This run uses the ASAP7 PDK with modified .lib files. The gates' delay, capacitance and power values were changed, so the results differ from those of the original ASAP7. The other PDK files (.lef, .gds, wire RC) are unchanged.

<file path="config.mk">
export PLATFORM = asap7
export DESIGN_NAME = button_debouncer_flat
export DESIGN_NICKNAME = d
export VERILOG_FILES = /design/src/rtl/button_debouncer_pkg.sv /design/src/rtl/button_debouncer_if.sv /design/src/rtl/button_debouncer_channel.sv /design/src/rtl/button_debouncer.sv /design/src/flat_wrapper.sv
export SDC_FILE = /design/constraint.sdc
export NUM_CORES = 1
export LEC_CHECK = 0
export BC_NLDM_LIB_FILES = /design/modified/asap7sc7p5t_AO_RVT_FF_nldm_211120.lib /design/modified/asap7sc7p5t_INVBUF_RVT_FF_nldm_220122.lib /design/modified/asap7sc7p5t_OA_RVT_FF_nldm_211120.lib /design/modified/asap7sc7p5t_SIMPLE_RVT_FF_nldm_211120.lib /design/modified/asap7sc7p5t_SEQ_RVT_FF_nldm_220123.lib
export BUFFER_PORTS_ARGS = -buffer_cell BUFx2_ASAP7_75t_R
export CORE_ASPECT_RATIO = 0.7
export CORE_UTILIZATION = 50
export CORNER = BC
export CTS_BUF_LIST = BUFx16f_ASAP7_75t_R
export CTS_CLUSTER_SIZE = 14
export DETAILED_ROUTE_END_ITERATION = 8
export PLACE_DENSITY = 0.71
export REMOVE_ABC_BUFFERS = 1
export SETUP_SLACK_MARGIN = 2.0
export SKIP_CTS_REPAIR_TIMING = 1
export SLEW_MARGIN = 15
export SYNTH_ARGS = -nofsm -noshare
export SYNTH_HDL_FRONTEND = slang
export SYNTH_SLANG_ARGS = --single-unit
</file>
<file path="constraint.sdc">
# times in ps, capacitances in fF
create_clock -name clk -period 150 [get_ports clk]
set_input_delay 15 -clock clk [delete_from_list [all_inputs] [get_ports clk]]
set_output_delay 15 -clock clk [all_outputs]
set_load 3 [all_outputs]
</file>
<file path="src/rtl/button_debouncer_pkg.sv">
// Shared constants for the button/switch conditioning front end.
package button_debouncer_pkg;
  localparam int unsigned DEFAULT_DEBOUNCE_CYCLES = 500000;
  localparam int unsigned NUM_BTN = 5;
  localparam int unsigned NUM_SW  = 4;

  localparam int unsigned BTN_EAST   = 0;
  localparam int unsigned BTN_WEST   = 1;
  localparam int unsigned BTN_NORTH  = 2;
  localparam int unsigned BTN_SOUTH  = 3;
  localparam int unsigned BTN_CHANGE = 4;
endpackage

</file>
<file path="src/rtl/button_debouncer_if.sv">
// Raw board inputs and conditioned outputs of the debouncer.
interface button_debouncer_if;
  import button_debouncer_pkg::*;

  logic East, West, North, South, change_button;
  logic SW0, SW1, SW2, SW3;
  logic [NUM_BTN-1:0] btn_level;
  logic [NUM_BTN-1:0] btn_pulse;
  logic [NUM_SW-1:0]  sw_level;

  modport master (
    output East, West, North, South, change_button, SW0, SW1, SW2, SW3,
    input  btn_level, btn_pulse, sw_level
  );
  modport slave (
    input  East, West, North, South, change_button, SW0, SW1, SW2, SW3,
    output btn_level, btn_pulse, sw_level
  );
endinterface

</file>
<file path="src/rtl/button_debouncer_channel.sv">
// One channel: 2-flop synchroniser, stability counter, debounced level and
// optional rising-edge pulse.
module debounce_channel #(
  parameter int unsigned DEBOUNCE_CYCLES = 500000,
  parameter int unsigned CNT_W           = 19,
  parameter bit          HAS_PULSE       = 1'b1
) (
  input  logic clk,
  input  logic reset,
  input  logic raw_i,
  output logic level_o,
  output logic pulse_o
);
  localparam logic [CNT_W-1:0] CNT_LAST = CNT_W'(DEBOUNCE_CYCLES - 1);

  logic             s1_q, s2_q;
  logic             stable_q, stable_d;
  logic             pulse_q, pulse_d;
  logic [CNT_W-1:0] cnt_q, cnt_d;

  // Any sample matching the stable level discards the partial count.
  always_comb begin
    stable_d = stable_q;
    cnt_d    = '0;
    if (s2_q != stable_q) begin
      if (cnt_q == CNT_LAST) stable_d = s2_q;
      else                   cnt_d    = cnt_q + CNT_W'(1);
    end
    pulse_d = HAS_PULSE && !stable_q && stable_d;
  end

  always_ff @(posedge clk) begin
    if (reset) begin
      s1_q     <= 1'b0;
      s2_q     <= 1'b0;
      stable_q <= 1'b0;
      pulse_q  <= 1'b0;
      cnt_q    <= '0;
    end else begin
      s1_q     <= raw_i;
      s2_q     <= s1_q;
      stable_q <= stable_d;
      pulse_q  <= pulse_d;
      cnt_q    <= cnt_d;
    end
  end

  assign level_o = stable_q;
  assign pulse_o = pulse_q;
endmodule

</file>
<file path="src/rtl/button_debouncer.sv">
// Synchronises and debounces the board buttons and switches; buttons also
// get a one-cycle pulse per debounced press.
module button_debouncer
  import button_debouncer_pkg::*;
#(
  parameter int unsigned DEBOUNCE_CYCLES = DEFAULT_DEBOUNCE_CYCLES,
  parameter int unsigned CNT_W           = 19
) (
  input logic               clk,
  input logic               reset,
  button_debouncer_if.slave bus
);
  logic [NUM_BTN-1:0] raw_btn;
  logic [NUM_SW-1:0]  raw_sw;
  logic [NUM_SW-1:0]  sw_pulse_unused;

  assign raw_btn[BTN_EAST]   = bus.East;
  assign raw_btn[BTN_WEST]   = bus.West;
  assign raw_btn[BTN_NORTH]  = bus.North;
  assign raw_btn[BTN_SOUTH]  = bus.South;
  assign raw_btn[BTN_CHANGE] = bus.change_button;
  assign raw_sw = {bus.SW3, bus.SW2, bus.SW1, bus.SW0};

  for (genvar i = 0; i < NUM_BTN; i++) begin : g_btn
    debounce_channel #(
      .DEBOUNCE_CYCLES(DEBOUNCE_CYCLES), .CNT_W(CNT_W), .HAS_PULSE(1'b1)
    ) u_ch (
      .clk(clk), .reset(reset), .raw_i(raw_btn[i]),
      .level_o(bus.btn_level[i]), .pulse_o(bus.btn_pulse[i])
    );
  end

  for (genvar i = 0; i < NUM_SW; i++) begin : g_sw
    debounce_channel #(
      .DEBOUNCE_CYCLES(DEBOUNCE_CYCLES), .CNT_W(CNT_W), .HAS_PULSE(1'b0)
    ) u_ch (
      .clk(clk), .reset(reset), .raw_i(raw_sw[i]),
      .level_o(bus.sw_level[i]), .pulse_o(sw_pulse_unused[i])
    );
  end
endmodule

</file>
<file path="src/flat_wrapper.sv">
// flat-port wrapper written by rule: the top's interface ports become plain ports
module button_debouncer_flat import button_debouncer_pkg::*;
#(
  parameter int unsigned DEBOUNCE_CYCLES = DEFAULT_DEBOUNCE_CYCLES,
  parameter int unsigned CNT_W           = 19
)
  (clk, reset, bus_East, bus_West, bus_North, bus_South, bus_change_button, bus_SW0, bus_SW1, bus_SW2, bus_SW3, bus_btn_level, bus_btn_pulse, bus_sw_level);
  button_debouncer_if bus_i ();
  input logic clk;
  input logic reset;
  input wire logic [$bits(bus_i.East)-1:0] bus_East;
  input wire logic [$bits(bus_i.West)-1:0] bus_West;
  input wire logic [$bits(bus_i.North)-1:0] bus_North;
  input wire logic [$bits(bus_i.South)-1:0] bus_South;
  input wire logic [$bits(bus_i.change_button)-1:0] bus_change_button;
  input wire logic [$bits(bus_i.SW0)-1:0] bus_SW0;
  input wire logic [$bits(bus_i.SW1)-1:0] bus_SW1;
  input wire logic [$bits(bus_i.SW2)-1:0] bus_SW2;
  input wire logic [$bits(bus_i.SW3)-1:0] bus_SW3;
  output wire logic [$bits(bus_i.btn_level)-1:0] bus_btn_level;
  output wire logic [$bits(bus_i.btn_pulse)-1:0] bus_btn_pulse;
  output wire logic [$bits(bus_i.sw_level)-1:0] bus_sw_level;
  assign bus_i.East = bus_East;
  assign bus_i.West = bus_West;
  assign bus_i.North = bus_North;
  assign bus_i.South = bus_South;
  assign bus_i.change_button = bus_change_button;
  assign bus_i.SW0 = bus_SW0;
  assign bus_i.SW1 = bus_SW1;
  assign bus_i.SW2 = bus_SW2;
  assign bus_i.SW3 = bus_SW3;
  assign bus_btn_level = bus_i.btn_level;
  assign bus_btn_pulse = bus_i.btn_pulse;
  assign bus_sw_level = bus_i.sw_level;
  button_debouncer #(.DEBOUNCE_CYCLES(DEBOUNCE_CYCLES), .CNT_W(CNT_W)) u_core (.clk(clk), .reset(reset), .bus(bus_i));
endmodule
</file>
<file path="asap7_excerpts/config.mk">
# From asap7/config.mk (excerpt)
# A value set with ?= is a default, which the design's own settings replace.
export DONT_USE_CELLS          = *x1p*_ASAP7* *xp*_ASAP7*
export DONT_USE_CELLS          += SDF* ICG*
export PLACE_DENSITY ?= 0.60
export MIN_ROUTING_LAYER       ?= M2
export MIN_CLK_ROUTING_LAYER   ?= M4
export MAX_ROUTING_LAYER       ?= M7
</file>
<file path="asap7_excerpts/tech.lef">
# From asap7/lef/asap7_tech_1x_201209.lef (excerpt)
LAYER M2
  TYPE ROUTING ;
  DIRECTION HORIZONTAL ;
  WIDTH 0.018 ;
  PITCH 0.045 0.036 ;
END M2
LAYER M3
  TYPE ROUTING ;
  DIRECTION VERTICAL ;
  PITCH 0.036 ;
  WIDTH 0.018 ;
END M3
LAYER M4
  TYPE ROUTING ;
  DIRECTION HORIZONTAL ;
  PITCH 0.048 ;
  WIDTH 0.024 ;
END M4
LAYER M5
  TYPE ROUTING ;
  DIRECTION VERTICAL ;
  PITCH 0.048 ;
  WIDTH 0.024 ;
END M5
LAYER M6
  TYPE ROUTING ;
  DIRECTION HORIZONTAL ;
  PITCH 0.064 ;
  WIDTH 0.032 ;
END M6
LAYER M7
  TYPE ROUTING ;
  DIRECTION VERTICAL ;
  PITCH 0.064 ;
  WIDTH 0.032 ;
  TYPE ROUTING ;
  DIRECTION VERTICAL ;
END M7
# From asap7/lef/asap7sc7p5t_28_R_1x_220121a.lef (excerpt)
SITE asap7sc7p5t
  CLASS CORE ;
  SIZE 0.054 BY 0.270 ;
END asap7sc7p5t
</file>
<file path="asap7_excerpts/setRC.tcl">
# From asap7/setRC.tcl (excerpt)
# Resistance in kohm and capacitance in fF, per um of wire. Final timing uses extracted values instead.
set_layer_rc -layer M2 -resistance 4.62311E-02 -capacitance 1.84542E-01
set_layer_rc -layer M3 -resistance 3.63251E-02 -capacitance 1.53955E-01
set_layer_rc -layer M4 -resistance 2.03083E-02 -capacitance 1.89434E-01
set_layer_rc -layer M5 -resistance 1.93005E-02 -capacitance 1.71593E-01
set_layer_rc -layer M6 -resistance 1.18619E-02 -capacitance 1.76146E-01
set_layer_rc -layer M7 -resistance 1.25311E-02 -capacitance 1.47030E-01
set_wire_rc -signal -resistance 3.23151E-02 -capacitance 1.73323E-01
set_wire_rc -clock -resistance 5.13971E-02 -capacitance 1.44549E-01
</file>
<file path="asap7_excerpts/modified/cells.lib">
/* Modified .lib (not the original ASAP7 values) */
/* Excerpt of the modified library that the flow read. It holds, for a selection of cell families,
   the type with the most total area after synthesis of the first run. It also covers part of the
   worst setup path after layout of the first run. Delay tables are given for some arcs of that
   path, cut to the rows and columns near its slews and loads. Where several tables fit an arc's
   edges, the slowest sets its delay; tables that set no delay on this path are left out. Further
   tables are examples, with their first few index points only. Units and nominal conditions, the
   same in each file, are given once. Other cells, attributes and tables are omitted. */
/* /design/modified/asap7sc7p5t_AO_RVT_FF_nldm_211120.lib (modified) */
library (asap7sc7p5t_AO_RVT_FF_nldm_211120) {
  delay_model : table_lookup;
  capacitive_load_unit (1,ff);
  leakage_power_unit : "1pW";
  time_unit : "1ps";
  voltage_unit : "1V";
  input_threshold_pct_fall : 50;
  input_threshold_pct_rise : 50;
  nom_voltage : 0.77;
  output_threshold_pct_fall : 50;
  output_threshold_pct_rise : 50;
  slew_lower_threshold_pct_fall : 10;
  slew_lower_threshold_pct_rise : 10;
  slew_upper_threshold_pct_fall : 90;
  slew_upper_threshold_pct_rise : 90;
  lu_table_template (delay_template_7x7_x1) {
    variable_1 : input_net_transition;
    variable_2 : total_output_net_capacitance;
  }
  cell (AOI21x1_ASAP7_75t_R) {
    area : 0.11664;
    leakage_power () {
      value : 105.838;
    }
    pin (Y) {
      direction : output;
      function : "(!A1 * !B) + (!A2 * !B)";
      timing () {
        related_pin : "A1";
        timing_sense : negative_unate;
        timing_type : combinational;
        cell_rise (delay_template_7x7_x1) {
          index_1 ("5, 10");
          index_2 ("0.36, 0.72");
          values ( \
            "5.66973, 6.65415", \
            "6.56293, 7.6573" \
          );
        }
      }
    }
    pin (A1) {
      direction : input;
      capacitance : 1.47535;
      rise_capacitance : 1.4557;
      fall_capacitance : 1.47535;
    }
    pin (A2) {
      direction : input;
      capacitance : 1.29683;
      rise_capacitance : 1.29572;
      fall_capacitance : 1.29683;
    }
    pin (B) {
      direction : input;
      capacitance : 1.47753;
      rise_capacitance : 1.47753;
      fall_capacitance : 1.47456;
    }
  }
}
/* /design/modified/asap7sc7p5t_INVBUF_RVT_FF_nldm_220122.lib (modified) */
library (asap7sc7p5t_INVBUF_RVT_FF_nldm_211120) {
  lu_table_template (delay_template_7x7_x1) {
    variable_1 : input_net_transition;
    variable_2 : total_output_net_capacitance;
  }
  cell (BUFx2_ASAP7_75t_R) {
    area : 0.0729;
    leakage_power () {
      value : 173.957;
    }
    pin (Y) {
      direction : output;
      function : "A";
    }
    pin (A) {
      direction : input;
      capacitance : 0.68668;
      rise_capacitance : 0.68668;
      fall_capacitance : 0.68628;
    }
  }
  cell (BUFx3_ASAP7_75t_R) {
    area : 0.08748;
    pin (Y) {
      direction : output;
      function : "A";
      timing () {
        related_pin : "A";
        timing_sense : positive_unate;
        timing_type : combinational;
        cell_rise (delay_template_7x7_x1) {
          index_1 ("10, 20, 40");
          index_2 ("1.44, 2.88, 5.76");
          values ( \
            "12.3401, 13.8909, 16.6045", \
            "14.876, 16.4453, 19.1707", \
            "18.2332, 19.8608, 22.6169" \
          );
        }
      }
    }
    pin (A) {
      direction : input;
      capacitance : 0.82528;
      rise_capacitance : 0.825106;
      fall_capacitance : 0.82528;
    }
  }
  cell (INVx1_ASAP7_75t_R) {
    area : 0.04374;
    leakage_power () {
      value : 52.8382;
    }
    pin (Y) {
      direction : output;
      function : "!A";
      timing () {
        related_pin : "A";
        timing_sense : negative_unate;
        timing_type : combinational;
        cell_rise (delay_template_7x7_x1) {
          index_1 ("5, 10, 20");
          index_2 ("0.72, 1.44, 2.88");
          values ( \
            "3.1918, 4.40543, 6.78193", \
            "4.1001, 5.43889, 7.80468", \
            "5.38553, 7.16385, 9.96607" \
          );
        }
      }
    }
    pin (A) {
      direction : input;
      capacitance : 0.799948;
      rise_capacitance : 0.799903;
      fall_capacitance : 0.799948;
    }
  }
}
/* /design/modified/asap7sc7p5t_OA_RVT_FF_nldm_211120.lib (modified) */
library (asap7sc7p5t_OA_RVT_FF_nldm_211120) {
  lu_table_template (delay_template_7x7_x1) {
    variable_1 : input_net_transition;
    variable_2 : total_output_net_capacitance;
  }
  cell (OA211x2_ASAP7_75t_R) {
    area : 0.11664;
    pin (Y) {
      direction : output;
      function : "(A1 * B * C) + (A2 * B * C)";
      timing () {
        related_pin : "B";
        timing_sense : positive_unate;
        timing_type : combinational;
        when : "(A1 * A2 * C)";
        cell_fall (delay_template_7x7_x1) {
          index_1 ("5, 10");
          index_2 ("1.44, 2.88, 5.76");
          values ( \
            "21.7353, 24.1823, 28.0695", \
            "23.0813, 25.5256, 29.4216" \
          );
        }
      }
    }
    pin (A1) {
      direction : input;
      capacitance : 0.649399;
      rise_capacitance : 0.643967;
      fall_capacitance : 0.649399;
    }
    pin (A2) {
      direction : input;
      capacitance : 0.684503;
      rise_capacitance : 0.68408;
      fall_capacitance : 0.684503;
    }
    pin (B) {
      direction : input;
      capacitance : 0.52442;
      rise_capacitance : 0.52442;
      fall_capacitance : 0.516349;
    }
    pin (C) {
      direction : input;
      capacitance : 0.536713;
      rise_capacitance : 0.536713;
      fall_capacitance : 0.52697;
    }
  }
  cell (OAI21x1_ASAP7_75t_R) {
    area : 0.11664;
    leakage_power () {
      value : 178.57;
    }
    pin (Y) {
      direction : output;
      function : "(!A1 * !A2) + (!B)";
    }
    pin (A1) {
      direction : input;
      capacitance : 1.48705;
      rise_capacitance : 1.48705;
      fall_capacitance : 1.4699;
    }
    pin (A2) {
      direction : input;
      capacitance : 1.2947;
      rise_capacitance : 1.29313;
      fall_capacitance : 1.2947;
    }
    pin (B) {
      direction : input;
      capacitance : 1.65467;
      rise_capacitance : 1.65392;
      fall_capacitance : 1.65467;
    }
  }
}
/* /design/modified/asap7sc7p5t_SIMPLE_RVT_FF_nldm_211120.lib (modified) */
library (asap7sc7p5t_SIMPLE_RVT_FF_nldm_250407) {
  lu_table_template (delay_template_7x7) {
    variable_1 : input_net_transition;
    variable_2 : total_output_net_capacitance;
  }
  power_lut_template (power_template_7x7) {
    variable_1 : input_transition_time;
    variable_2 : total_output_net_capacitance;
  }
  cell (AND3x1_ASAP7_75t_R) {
    area : 0.08748;
    cell_leakage_power : 106.396;
    leakage_power () {
      value : 106.396;
    }
    pin (Y) {
      direction : output;
      function : "(A * B * C)";
      internal_power () {
        related_pin : "C";
        rise_power (power_template_7x7) {
          index_1 ("5, 10, 20");
          index_2 ("0.72, 1.44");
          values ( \
            "0.391095, 0.401716", \
            "0.379563, 0.390069", \
            "0.368863, 0.375736" \
          );
        }
      }
    }
    pin (A) {
      direction : input;
      capacitance : 0.58799;
      rise_capacitance : 0.58718;
      fall_capacitance : 0.58799;
    }
    pin (B) {
      direction : input;
      capacitance : 0.551202;
      rise_capacitance : 0.551202;
      fall_capacitance : 0.541148;
    }
    pin (C) {
      direction : input;
      capacitance : 0.580875;
      rise_capacitance : 0.580875;
      fall_capacitance : 0.57013;
    }
  }
  cell (AND4x2_ASAP7_75t_R) {
    area : 0.11664;
    pin (Y) {
      direction : output;
      function : "(A * B * C * D)";
      timing () {
        related_pin : "A";
        timing_sense : positive_unate;
        timing_type : combinational;
        cell_rise (delay_template_7x7) {
          index_1 ("5, 10, 20");
          index_2 ("5.76, 11.52");
          values ( \
            "29.1992, 37.2804", \
            "30.2548, 38.3391", \
            "32.614, 40.6843" \
          );
        }
      }
    }
    pin (A) {
      direction : input;
      capacitance : 0.591163;
      rise_capacitance : 0.590191;
      fall_capacitance : 0.591163;
    }
    pin (B) {
      direction : input;
      capacitance : 0.552278;
      rise_capacitance : 0.552278;
      fall_capacitance : 0.542444;
    }
    pin (C) {
      direction : input;
      capacitance : 0.55023;
      rise_capacitance : 0.55023;
      fall_capacitance : 0.540078;
    }
    pin (D) {
      direction : input;
      capacitance : 0.566188;
      rise_capacitance : 0.566188;
      fall_capacitance : 0.555184;
    }
  }
  cell (NAND2x1_ASAP7_75t_R) {
    area : 0.08748;
    cell_leakage_power : 105.153;
    leakage_power () {
      value : 105.153;
    }
    pin (Y) {
      direction : output;
      function : "(!A) + (!B)";
      timing () {
        related_pin : "B";
        timing_sense : negative_unate;
        timing_type : combinational;
        cell_fall (delay_template_7x7) {
          index_1 ("5, 10");
          index_2 ("0.72, 1.44");
          values ( \
            "4.36847, 5.68429", \
            "5.34456, 6.92029" \
          );
        }
      }
      internal_power () {
        related_pin : "B";
        rise_power (power_template_7x7) {
          index_1 ("5, 10");
          index_2 ("0.72, 1.44");
          values ( \
            "0.300431, 0.328468", \
            "0.274011, 0.298336" \
          );
        }
      }
    }
    pin (A) {
      direction : input;
      capacitance : 0.906343;
      rise_capacitance : 0.906343;
      fall_capacitance : 0.87806;
    }
    pin (B) {
      direction : input;
      capacitance : 0.907662;
      rise_capacitance : 0.90631;
      fall_capacitance : 0.907662;
    }
  }
  cell (NOR2x1_ASAP7_75t_R) {
    area : 0.08748;
    cell_leakage_power : 64.2221;
    leakage_power () {
      value : 64.2221;
    }
    pin (Y) {
      direction : output;
      function : "(!A * !B)";
      timing () {
        related_pin : "A";
        timing_sense : negative_unate;
        timing_type : combinational;
        cell_rise (delay_template_7x7) {
          index_1 ("5, 10, 20");
          index_2 ("0.72, 1.44");
          values ( \
            "5.62883, 7.19599", \
            "6.63989, 8.25707", \
            "7.94246, 9.87059" \
          );
        }
      }
    }
    pin (A) {
      direction : input;
      capacitance : 1.01318;
      rise_capacitance : 0.979058;
      fall_capacitance : 1.01318;
    }
    pin (B) {
      direction : input;
      capacitance : 1.0269;
      rise_capacitance : 1.0269;
      fall_capacitance : 1.02507;
    }
  }
  cell (OR3x1_ASAP7_75t_R) {
    area : 0.08748;
    cell_leakage_power : 88.8242;
    leakage_power () {
      value : 88.8242;
    }
    pin (Y) {
      direction : output;
      function : "(A) + (B) + (C)";
      timing () {
        related_pin : "A";
        timing_sense : positive_unate;
        timing_type : combinational;
        cell_rise (delay_template_7x7) {
          index_1 ("5, 10");
          index_2 ("0.72, 1.44");
          values ( \
            "6.79016, 8.20495", \
            "7.7467, 9.16327" \
          );
        }
      }
    }
    pin (A) {
      direction : input;
      capacitance : 0.699454;
      rise_capacitance : 0.699454;
      fall_capacitance : 0.69814;
    }
    pin (B) {
      direction : input;
      capacitance : 0.65611;
      rise_capacitance : 0.643562;
      fall_capacitance : 0.65611;
    }
    pin (C) {
      direction : input;
      capacitance : 0.691507;
      rise_capacitance : 0.677484;
      fall_capacitance : 0.691507;
    }
  }
  cell (XOR2x2_ASAP7_75t_R) {
    area : 0.16038;
    cell_leakage_power : 203.459;
    leakage_power () {
      value : 203.459;
    }
    pin (Y) {
      direction : output;
      function : "(A * !B) + (!A * B)";
      timing () {
        related_pin : "A";
        timing_sense : non_unate;
        timing_type : combinational;
        cell_rise (delay_template_7x7) {
          index_1 ("5, 10, 20");
          index_2 ("1.44, 2.88, 5.76");
          values ( \
            "17.3685, 19.3123, 22.6213", \
            "18.4717, 20.4187, 23.727", \
            "20.3905, 22.339, 25.6494" \
          );
        }
      }
    }
    pin (A) {
      direction : input;
      capacitance : 1.28462;
      rise_capacitance : 1.18515;
      fall_capacitance : 1.28462;
    }
    pin (B) {
      direction : input;
      capacitance : 1.39544;
      rise_capacitance : 1.39544;
      fall_capacitance : 1.38701;
    }
  }
}
/* /design/modified/asap7sc7p5t_SEQ_RVT_FF_nldm_220123.lib (modified) */
library (asap7sc7p5t_SEQ_RVT_FF_nldm_220123) {
  lu_table_template (delay_template_7x7) {
    variable_1 : input_net_transition;
    variable_2 : total_output_net_capacitance;
  }
  power_lut_template (passive_power_template_7x1) {
    variable_1 : input_transition_time;
  }
  cell (DFFHQNx1_ASAP7_75t_R) {
    area : 0.2916;
    leakage_power () {
      value : 158.233;
    }
    pin (QN) {
      direction : output;
      function : "IQN";
      timing () {
        related_pin : "CLK";
        timing_sense : non_unate;
        timing_type : rising_edge;
        cell_rise (delay_template_7x7) {
          index_1 ("5, 10, 20");
          index_2 ("1.44, 2.88");
          values ( \
            "26.7021, 30.6237", \
            "27.8059, 31.732", \
            "29.682, 33.6029" \
          );
        }
      }
    }
    pin (CLK) {
      direction : input;
      capacitance : 0.568991;
      rise_capacitance : 0.564019;
      fall_capacitance : 0.568991;
      internal_power () {
        when : "(!D * !QN)";
        fall_power (passive_power_template_7x1) {
          index_1 ("5, 10, 20");
          values ( \
            "0.605849, 0.600958, 0.596606" \
          );
        }
      }
    }
    pin (D) {
      direction : input;
      capacitance : 0.677272;
      rise_capacitance : 0.677272;
      fall_capacitance : 0.674989;
    }
    ff (IQN,IQNN) {
      clocked_on : "CLK";
      next_state : "!D";
    }
  }
}
</file>
The following results are with the modified .lib, not the original.
# Cells and area after synthesis of the first run, for the excerpt's cell types
# synth_cell_usage
lib_cell	n	area_um2
DFFHQNx1	203	59.195
AND3x1	127	11.110
NAND2x1	107	9.360
XOR2x2	38	6.094
OR3x1	65	5.686
OAI21x1	37	4.316
INVx1	54	2.362
BUFx2	26	1.895
OA211x2	15	1.750
NOR2x1	15	1.312
BUFx3	8	0.700
AND4x2	2	0.233
AOI21x1	1	0.117
types not in the excerpt (15)	192	20.091
all cells	890	124.222

# Cell delays on the worst setup path of the routed design of the first run
# Loads are pin plus wire capacitance. Wire resistance can move a delay away from a plain table lookup.
# layout_path_start
kind	flip-flop to flip-flop
launch_clk_at_ps	52.9
# layout_arcs
lib_cell	arc	edge_in_out	input_wire_delay_ps	input_slew_ps	load_fF	arc_delay_ps
DFFHQNx1	CLK->QN	rise->rise	0.0	9.3	2.37	30.1
AND4x1	B->Y	rise->rise	0.2	16.7	0.66	20.1
AND4x1	B->Y	rise->rise	0.0	8.9	0.84	19.4
AND4x2	A->Y	rise->rise	0.1	10.0	6.07	30.3
BUFx3	A->Y	rise->rise	0.8	24.3	1.94	16.1
NAND2x1	B->Y	rise->fall	0.2	7.4	0.63	4.6
OA211x2	B->Y	fall->fall	0.1	6.2	0.75	20.9
# layout_capture
arrival_time_ps	195.9
t_required_ps	197.1
slack_ps	1.2

The following results are with the modified .lib, not the original.
==> results.py, run 1 <==
metrics = {
    "timing": {
        "fin_worst_skew_ps": 5.66,
        "fin_ws_ps": 1.22,
        "worst_hold_slack_ps": 5.96,
        "fin_crit_sh": 0.992,
        "setup_viol": 0,
        "setup_tns_ps": 0,
        "period_needed_ps": 149,
        "finalMaxSlewViolations": 0,
        "hold_viol_final": 0,
        "rsz0062_at_grt": "true",
        "worst_slew_pin_slew_ps": 61.2,
        "slew_headroom": 0.809,
        "max_freq_ghz": 6.72,
    },
    "power": {
        "power_frac_comb": 0.024,
        "seq_power_share": 0.425,
        "power_switching_mw": 0.880,
        "p_sw_frac": 0.218,
        "leakage_nw": 153,
        "p_per_area_nw_per_um2": 27600,
        "intPower_mw": 3.16,
        "pwr-share-clk": 0.550,
        "power.total_mw": 4.04,
        "ir_drop_mv": 14.5,
    },
    "floorplanning": {
        "io_pins": 25,
        "coreArea_um2": 244,
        "initial_core_util": 0.510,
        "rows": 48,
        "die_w_um": 20.8,
        "die_h_um": 15.2,
        "die_area_um2": 316,
    },
    "synth": {
        "yosysTopAreaCellShare": 0.477,
        "netlist_top_cells_area": "DFFHQNx1, AND3x1, NAND2x1",
        "syn_inst": 890,
        "yosysSeqAreaShare": 0.477,
        "synth_area_um2": 124,
        "ys.flop_type": "DFFHQNx1",
        "synth-seq-cells": 203,
        "synth.largest_area_cell": "DFFHQNx1",
        "synth_area_per_cell_um2": 0.140,
        "synth_cell_types": 28,
        "yosysWarnings": 1,
        "synth_async_sr_flop_share": 0,
    },
    "placement": {
        "port_buffers": 24,
        "postPlaceCellArea_um2": 137,
        "gp_congestion": 0.546,
        "dp_hpwl_mm": 1.28,
        "dp.cells": 1090,
        "post-place-ws_ps": -1.84,
    },
    "clocking": {
        "cts.sinks": 203,
        "clockBufferDepth": 3,
        "cts-root-buf": "BUFx16f",
        "clk_pin_slew_ps": 13,
        "cts_tree": "done",
        "cts_buffers": 18,
        "clk_latency_ps": 53,
        "htreeDepth": 1,
    },
    "grt": {
        "grt_max_degree": 20,
        "grt_pass1_wl_mm": 3.00,
        "track_usage": 0.0682,
        "grt-ovfl-total": 0,
        "grt_pass1_vias": 6989,
    },
    "detailed_routing": {
        "dr.max_layer_used": "M5",
        "drc": 0,
        "m2_length_um": 894,
        "m4WireLength_um": 92,
        "final_antenna_net_count": 0,
        "vias_per_cell": 6.81,
        "first_pass_iters": 3,
        "initialDrtViolationCount": 154,
        "route.vias.total": 7819,
        "wl_m3_um": 803,
        "drt_wl_total_mm": 1.84,
        "wl_per_cell_um": 1.60,
    },
    "critical_path": {
        "cp-end-kind": "flop",
        "crit_type": "reg -> reg",
        "path_max_fanout": 3,
        "critPathLaunchType": "flop",
        "arrival_ps": 196,
        "worstPathRequired_ps": 197,
    },
    "layout": {
        "utilization": 0.601,
        "mostFrequentLayoutCell": "DFFHQNx1",
        "num-nets-final": 1064,
        "finish.instance_area_um2": 146,
        "drive_gt1_frac": 0.359,
        "layout_common_cells": "DFFHQNx1, AND3x1, BUFx3, NAND2x1, OR3x1",
        "antenna_cells": 0,
        "area_growth_pct": 17.9,
        "nFillCells": 1219,
        "final_cells": 1149,
    },
    "run": {
        "maxCapViolCount": 0,
    },
    "outcome": {
        "status": "finished, final reports clean",
    },
    "min_path": {
        "hold_path_class": "in -> reg",
    },
}
==> flip-flops by register name (all words and copies together), names as in the netlist <==
register	flops
u_core.g_btn.u_ch.pulse_o	5
u_core.g_sw.u_ch.cnt_q	76
u_core.g_sw.u_ch.level_o	4
u_core.g_btn.u_ch.level_o	5
u_core.g_btn.u_ch.s1_q	5
u_core.g_btn.u_ch.s2_q	5
u_core.g_btn.u_ch.cnt_q	95
u_core.g_sw.u_ch.s1_q	4
u_core.g_sw.u_ch.s2_q	4
==> per-layer routing <==
| metal | GRT usage | up-vias |
|---|---|---|
| M1 | - | 3348 |
| M6 | 0 | 0 |
| M7 | 0 | - |
| M2 | 0.179 | 4204 |
| M3 | 0.123 | 229 |
| M4 | 0.0159 | 38 |
| M5 | 0.0155 | 0 |
==> power groups by stage <==
| stage | combinational (mW) | clock, mW | sequential, mW |
|---|---|---|---|
| floorplan | 0.0365 | 0 | 1.77 |
| global placement | 0.0741 | 0 | 1.76 |
| detailed placement | 0.0744 | 0 | 1.76 |
| CTS | 0.0747 | 2.25 | 1.72 |
| global route | 0.102 | 2.30 | 1.72 |
| finish | 0.0975 | 2.22 | 1.72 |
==> cell families (layout without fill, tap and decap cells) <==
logic type / count (synthesis) / count (layout) / share of synthesized area
buffers and inverters: 93 / 254 / 0.0455
AND/OR/NAND/NOR: 494 / 496 / 0.367
flip-flops: 203 / 203 / 0.477
AO/OA/AOI/OAI: 53 / 53 / 0.0498
XOR/XNOR: 47 / 47 / 0.0607
==> cells in the mapped netlist (2+ instances only) <==
library cell  number
BUFx2             26
AND4x1             9
OR3x1             65
XOR2x2            38
OR3x4              2
BUFx6f             4
OR2x2             38
NOR3x2             3
AND3x1           127
XNOR2x2            9
OAI21x1           37
OA211x2           15
NAND2x1          107
AND4x2             2
INVx1             54
OR5x1             22
AND2x2            54
OR4x2              4
OR4x1             42
NOR2x1            15
BUFx3              8
DFFHQNx1         203
==> area by class of cell <==
class                   count  area, um^2  share of cell area
inverters                  54        2.36              0.0161
repair buffers            180        15.7               0.108
flip-flops and latches    203        59.2               0.404
clock inverters             1       0.102            0.000697
clock buffers              19        6.09              0.0416
multi-input cells         596        60.1               0.411
well taps                  96        2.80              0.0191
==> final timing paths <==
kind	endpoint	cells past startpoint	slack, ps	from
min	u_core.g_btn[0].u_ch.s1_q	5	6	bus_East
min reg2reg	u_core.g_sw[1].u_ch.s2_q	1	23	u_core.g_sw[1].u_ch.s1_q
max reg2reg	u_core.g_sw[0].u_ch.level_o	6	1	u_core.g_sw[0].u_ch.cnt_q[5]
max	u_core.g_sw[0].u_ch.level_o	6	1	u_core.g_sw[0].u_ch.cnt_q[5]
==> critical path: stages, from the launching register on <==
cell      delay [ps]
DFFHQNx1          30
AND4x1            20
AND4x1            19
AND4x2            30
BUFx3             16
NAND2x1            5
OA211x2           21
Note: power is estimated with default switching activity, not from simulation.
==> run 2, diff against run 1 <==
--- a/config.mk
+++ b/config.mk
@@ -8,12 +8,11 @@
 export BC_NLDM_LIB_FILES = /design/modified/asap7sc7p5t_AO_RVT_FF_nldm_211120.lib /design/modified/asap7sc7p5t_INVBUF_RVT_FF_nldm_220122.lib /design/modified/asap7sc7p5t_OA_RVT_FF_nldm_211120.lib /design/modified/asap7sc7p5t_SIMPLE_RVT_FF_nldm_211120.lib /design/modified/asap7sc7p5t_SEQ_RVT_FF_nldm_220123.lib
 export BUFFER_PORTS_ARGS = -buffer_cell BUFx2_ASAP7_75t_R
 export CORE_ASPECT_RATIO = 0.7
-export CORE_UTILIZATION = 50
+export CORE_UTILIZATION = 35
 export CORNER = BC
-export CTS_BUF_LIST = BUFx16f_ASAP7_75t_R
+export CTS_BUF_LIST = BUFx4_ASAP7_75t_R BUFx8_ASAP7_75t_R
 export CTS_CLUSTER_SIZE = 14
 export DETAILED_ROUTE_END_ITERATION = 8
-export PLACE_DENSITY = 0.71
 export REMOVE_ABC_BUFFERS = 1
 export SETUP_SLACK_MARGIN = 2.0
 export SKIP_CTS_REPAIR_TIMING = 1
==> constraint.sdc (replaced) <==
# times in ps, capacitances in fF
create_clock -name clk -period 180 [get_ports clk]
set_input_delay 18 -clock clk [delete_from_list [all_inputs] [get_ports clk]]
set_output_delay 18 -clock clk [all_outputs]
set_load 3 [all_outputs]
The following results are with the modified .lib, not the original.
==> run 2 against run 1 <==
Critical path depth decreased by 1. Worst setup slack gained 7.4 ps. Sequential share of layout area is 3.3 points higher. Global-route usage decreased by 1.9 points. Critical path type unchanged. Largest power group unchanged.
==> results.py, run 2 (synthesized netlist as in run 1, its figures left out) <==
metrics = {
    "outcome": {
        "status": "finished, final reports clean",
    },
    "floorplanning": {
        "die_h_um": 17.8,
        "io_pins": 25,
        "die_w_um": 24.5,
        "initial_core_util": 0.353,
        "coreArea_um2": 352,
        "rows": 58,
        "die_area_um2": 435,
    },
    "timing": {
        "max_freq_ghz": 5.83,
        "finalMaxSlewViolations": 0,
        "hold_viol_final": 0,
        "setup_tns_ps": 0,
        "period_needed_ps": 171,
        "setup_viol": 0,
        "worst_hold_slack_ps": 5.71,
        "rsz0062_at_grt": "false",
        "fin_worst_skew_ps": 4.48,
        "slew_headroom": 0.747,
        "worst_slew_pin_slew_ps": 81.0,
        "fin_crit_sh": 0.952,
    },
    "power": {
        "p_per_area_nw_per_um2": 22800,
        "leakage_nw": 114,
        "ir_drop_mv": 6.19,
    },
    "layout": {
        "layout_common_cells": "DFFHQNx1, AND3x1, NAND2x1, OR3x1",
        "largest_reg_flops": 95,
        "drive_gt1_frac": 0.286,
        "top_regs": "u_core.g_btn.u_ch.cnt_q x95, u_core.g_sw.u_ch.cnt_q x76",
        "mostFrequentLayoutCell": "DFFHQNx1",
        "nFillCells": 1612,
        "top_register": "u_core.g_btn.u_ch.cnt_q",
        "area_growth_pct": 8.92,
        "antenna_cells": 0,
        "num-nets-final": 953,
    },
    "critical_path": {
        "path_max_fanout": 19,
        "r2r-end": "u_core.g_sw[2].u_ch.cnt_q[11]",
        "worstPathRequired_ps": 237,
        "rr_worst_depth": 5,
        "arrival_ps": 228,
        "reg2reg_slack_ps": 9,
        "critPathLaunchType": "flop",
        "crit_type": "reg -> reg",
        "cp-end-kind": "flop",
        "r2r-start": "u_core.g_sw[2].u_ch.cnt_q[16]",
    },
    "placement": {
        "dp_hpwl_mm": 1.20,
        "port_buffers": 24,
        "gp_congestion": 0.518,
    },
    "min_path": {
        "whs_endpoint": "u_core.g_btn[3].u_ch.s1_q",
        "min_from": "bus_South",
        "hold_path_class": "in -> reg",
        "hold_depth": 5,
    },
    "clocking": {
        "cts_buffers": 21,
        "cts-root-buf": "BUFx8",
        "clockBufferDepth": 3,
        "clk_latency_ps": 59,
        "clk_pin_slew_ps": 14,
        "htreeDepth": 1,
        "cts_tree": "done",
        "cts.sinks": 203,
    },
    "detailed_routing": {
        "m2_length_um": 914,
        "initialDrtViolationCount": 117,
        "first_pass_iters": 4,
        "final_antenna_net_count": 0,
        "dr.max_layer_used": "M5",
        "drt_wl_total_mm": 1.79,
        "wl_per_cell_um": 1.67,
        "wl_m3_um": 728,
        "vias_per_cell": 6.88,
        "drc": 0,
        "route.vias.total": 7383,
        "m4WireLength_um": 97,
    },
    "grt": {
        "track_usage": 0.0491,
        "grt_max_degree": 20,
        "grt_pass1_wl_mm": 2.99,
        "grt-ovfl-total": 0,
        "grt_pass1_vias": 6518,
    },
    "run": {
        "maxCapViolCount": 0,
    },
}
==> run 2: routing by layer <==
| metal | track usage | up-vias |
|---|---|---|
| M2 | 0.136 | 3994 |
| M7 | 0 | - |
| M5 | 0.0102 | 0 |
| M4 | 0.0151 | 43 |
| M6 | 0 | 0 |
| M1 | - | 3138 |
| M3 | 0.0810 | 208 |
==> run 2: critical path: stages, from the launching register on <==
cell,delay [ps]
DFFHQNx1,33
OR2x2,16
OR4x1,18
OR4x1,22
AND3x1,38
OA211x2,39
==> run 2: worst max path at each step <==
stage          cells after the start                            end                           from
2_1_floorplan                      5  u_core.g_sw[2].u_ch.cnt_q[16]   u_core.g_sw[2].u_ch.cnt_q[0]
3_3_place_gp                       5  u_core.g_sw[2].u_ch.cnt_q[11]  u_core.g_sw[2].u_ch.cnt_q[16]
3_5_place_dp                       5  u_core.g_sw[2].u_ch.cnt_q[11]  u_core.g_sw[2].u_ch.cnt_q[16]
4_1_cts                            5  u_core.g_sw[2].u_ch.cnt_q[11]  u_core.g_sw[2].u_ch.cnt_q[16]
5_1_grt                            5  u_core.g_sw[2].u_ch.cnt_q[11]  u_core.g_sw[2].u_ch.cnt_q[16]
6_report                           5  u_core.g_sw[2].u_ch.cnt_q[11]  u_core.g_sw[2].u_ch.cnt_q[16]
==> run 2: final cells by class <==
| class | count | area, um^2 | share of cell area |
|---|---|---|---|
| Clock inverter | 7 | 0.467 | 0.00345 |
| Timing Repair Buffer | 68 | 5.25 | 0.0388 |
| Inverter | 54 | 2.36 | 0.0175 |
| Multi-Input combinational cell | 594 | 59.4 | 0.439 |
| Tap cell | 116 | 3.38 | 0.0250 |
| Clock buffer | 31 | 5.28 | 0.0390 |
| Sequential cell | 203 | 59.2 | 0.438 |
==> run 2: power breakdown <==
part           total, mW  internal, mW  switching [mW]
combinational     0.0677        0.0362          0.0314
clock               1.59         0.923           0.663
sequential          1.42          1.42         0.00687
==> run 2: through the flow <==
stage / utilization / cell area, um^2 / cells / power (mW) / worst slack [ps]
finish: 0.385 / 135 / 1073 / 3.08 / 8.60
CTS: 0.379 / 133 / 1045 / 3.10 / 9.45
floorplan: - / 121 / 851 / 1.50 / 13.4
global placement: 0.362 / 128 / 1007 / 1.52 / 9.67
detailed placement: 0.362 / 128 / 1007 / 1.52 / 7.69
global route: 0.385 / 135 / 1073 / 3.16 / 3.43
==> run 3, diff against run 2 <==
--- a/config.mk
+++ b/config.mk
@@ -13,6 +13,7 @@
 export CTS_BUF_LIST = BUFx4_ASAP7_75t_R BUFx8_ASAP7_75t_R
 export CTS_CLUSTER_SIZE = 14
 export DETAILED_ROUTE_END_ITERATION = 8
+export MAX_ROUTING_LAYER = M5
 export REMOVE_ABC_BUFFERS = 1
 export SETUP_SLACK_MARGIN = 2.0
 export SKIP_CTS_REPAIR_TIMING = 1
==> constraint.sdc (replaced) <==
# times in ps, capacitances in fF
create_clock -name clk -period 180 [get_ports clk]
set_input_delay 18 -clock clk [delete_from_list [all_inputs] [get_ports clk]]
set_output_delay 18 -clock clk [all_outputs]
set_load 1 [all_outputs]
The following results are with the modified .lib, not the original.
==> run 3 against run 2 <==
Largest cell class unchanged. Sequential share of layout area up 0.066 points. Critical endpoint is now u_core.g_sw[2].u_ch.cnt_q[17]. Final area down 0.15%. Cell count about the same. Largest power group unchanged.
==> results.py, run 3 (synthesized netlist as in run 1, its figures left out) <==
metrics = {
    "layout": {
        "final_cells": 1074,
        "utilization": 0.384,
        "top_regs": "u_core.g_btn.u_ch.cnt_q x95, u_core.g_sw.u_ch.cnt_q x76",
        "antenna_cells": 0,
        "nFillCells": 1594,
        "num-nets-final": 954,
        "register_area_um2": 59.2,
        "mostFrequentLayoutCell": "DFFHQNx1",
        "drive_gt1_frac": 0.287,
        "largest_reg_flops": 95,
        "area_growth_pct": 8.76,
        "multi_input_area_um2": 59.4,
        "layout_common_cells": "DFFHQNx1, AND3x1, NAND2x1, OR3x1",
        "top_register": "u_core.g_btn.u_ch.cnt_q",
    },
    "timing": {
        "setup_tns_ps": 0,
        "fin_worst_skew_ps": 3.88,
        "finalMaxSlewViolations": 0,
        "max_freq_ghz": 5.93,
        "worst_slew_pin_slew_ps": 85.1,
        "worst_hold_slack_ps": 5.16,
        "hold_viol_final": 0,
        "slew_headroom": 0.734,
        "setup_viol": 0,
        "rsz0062_at_grt": "false",
        "fin_crit_sh": 0.937,
        "period_needed_ps": 169,
    },
    "clocking": {
        "cts_buffers": 22,
        "cts_tree": "done",
        "clk_pin_slew_ps": 13,
        "cts-root-buf": "BUFx8",
        "htreeDepth": 1,
        "clk_latency_ps": 59,
        "cts.sinks": 203,
        "clockBufferDepth": 3,
    },
    "grt": {
        "grt_pass1_wl_mm": 2.92,
        "track_usage": 0.0627,
        "grt_pass1_vias": 6539,
        "grt-ovfl-total": 0,
        "grt_max_degree": 20,
    },
    "placement": {
        "dp.cells": 1007,
        "dp_hpwl_mm": 1.18,
        "port_buffers": 24,
        "gp_congestion": 0.562,
    },
    "detailed_routing": {
        "first_pass_iters": 3,
        "final_antenna_net_count": 0,
        "route.vias.total": 7320,
        "drc": 0,
        "initialDrtViolationCount": 224,
        "drt_wl_total_mm": 1.76,
        "vias_per_cell": 6.82,
        "wl_per_cell_um": 1.64,
    },
    "floorplanning": {
        "coreArea_um2": 352,
        "die_w_um": 24.5,
        "die_h_um": 17.8,
        "die_area_um2": 435,
        "io_pins": 25,
        "rows": 58,
        "initial_core_util": 0.353,
    },
    "critical_path": {
        "crit_type": "reg -> reg",
        "worstPathRequired_ps": 236,
        "arrival_ps": 224,
        "path_max_fanout": 19,
        "cp-end-kind": "flop",
        "critPathLaunchType": "flop",
    },
    "run": {
        "maxCapViolCount": 0,
    },
    "min_path": {
        "hold_path_class": "in -> reg",
    },
    "power": {
        "ir_drop_mv": 6.44,
        "power.total_mw": 3.04,
        "leakage_nw": 113,
        "p_per_area_nw_per_um2": 22500,
    },
    "outcome": {
        "status": "finished, final reports clean",
    },
}
[run 3: cell count changes in the layout (fill, tap and decap cells not counted)]
cell | before | now
BUFx3 | 15 | 16
INVx3 | 4 | 1
BUFx4 | 2 | 8
BUFx8 | 29 | 25
BUFx6f | 1 | 0
INVx5 | 0 | 1
INVx2 | 3 | 4
[run 3: worst paths after layout]
kind                                               startpoint                             to  slack (ps)  depth (start not counted)
worst max-delay path            u_core.g_sw[2].u_ch.cnt_q[16]  u_core.g_sw[2].u_ch.cnt_q[17]          11                          5
worst min-delay path                                  bus_SW3       u_core.g_sw[3].u_ch.s1_q           5                          5
worst max register to register  u_core.g_sw[2].u_ch.cnt_q[16]  u_core.g_sw[2].u_ch.cnt_q[17]          11                          5
worst min register to register       u_core.g_sw[2].u_ch.s1_q       u_core.g_sw[2].u_ch.s2_q          22                          1
[run 3: routing by layer]
metal | share of wire | vias to the layer above | wire length (um) | global-route usage
M6 | 0 | 0 | 0 | -
M2 | 0.52 | 3957 | 914 | 0.130
M5 | 0.029 | 0 | 51 | 0.0117
M4 | 0.048 | 50 | 84 | 0.0147
M7 | 0 | - | 0 | -
M3 | 0.40 | 173 | 714 | 0.0805
M1 | - | 3140 | - | -
[run 3: per-stage QoR]
stage | setup slack (ps) | cell area (um^2)
2_1_floorplan | 13.4 | 121
3_3_place_gp | 10.4 | 127
3_5_place_dp | 8.80 | 127
4_1_cts | 10.7 | 133
5_1_grt | 3.80 | 135
6_report | 11.3 | 135
[run 3: layout make-up]
type	instances	share of cell area
Timing Repair Buffer	68	0.0384
Clock inverter	6	0.00302
Clock buffer	33	0.0384
Inverter	54	0.0175
Tap cell	116	0.0250
Sequential cell	203	0.438
Multi-Input combinational cell	594	0.439
[run 3: worst max-delay path, cell delays in order (launching register included)]
cell and delay (ps):
DFFHQNx1 33, OR2x2 16, OR4x1 18, OR4x1 21, AND3x1 37, OA211x2 38
[run 3: power by group]
group          internal (mW)  switching (mW)  total, mW
logic                 0.0357          0.0310     0.0667
clock network          0.896           0.654       1.55
registers               1.42         0.00693       1.43
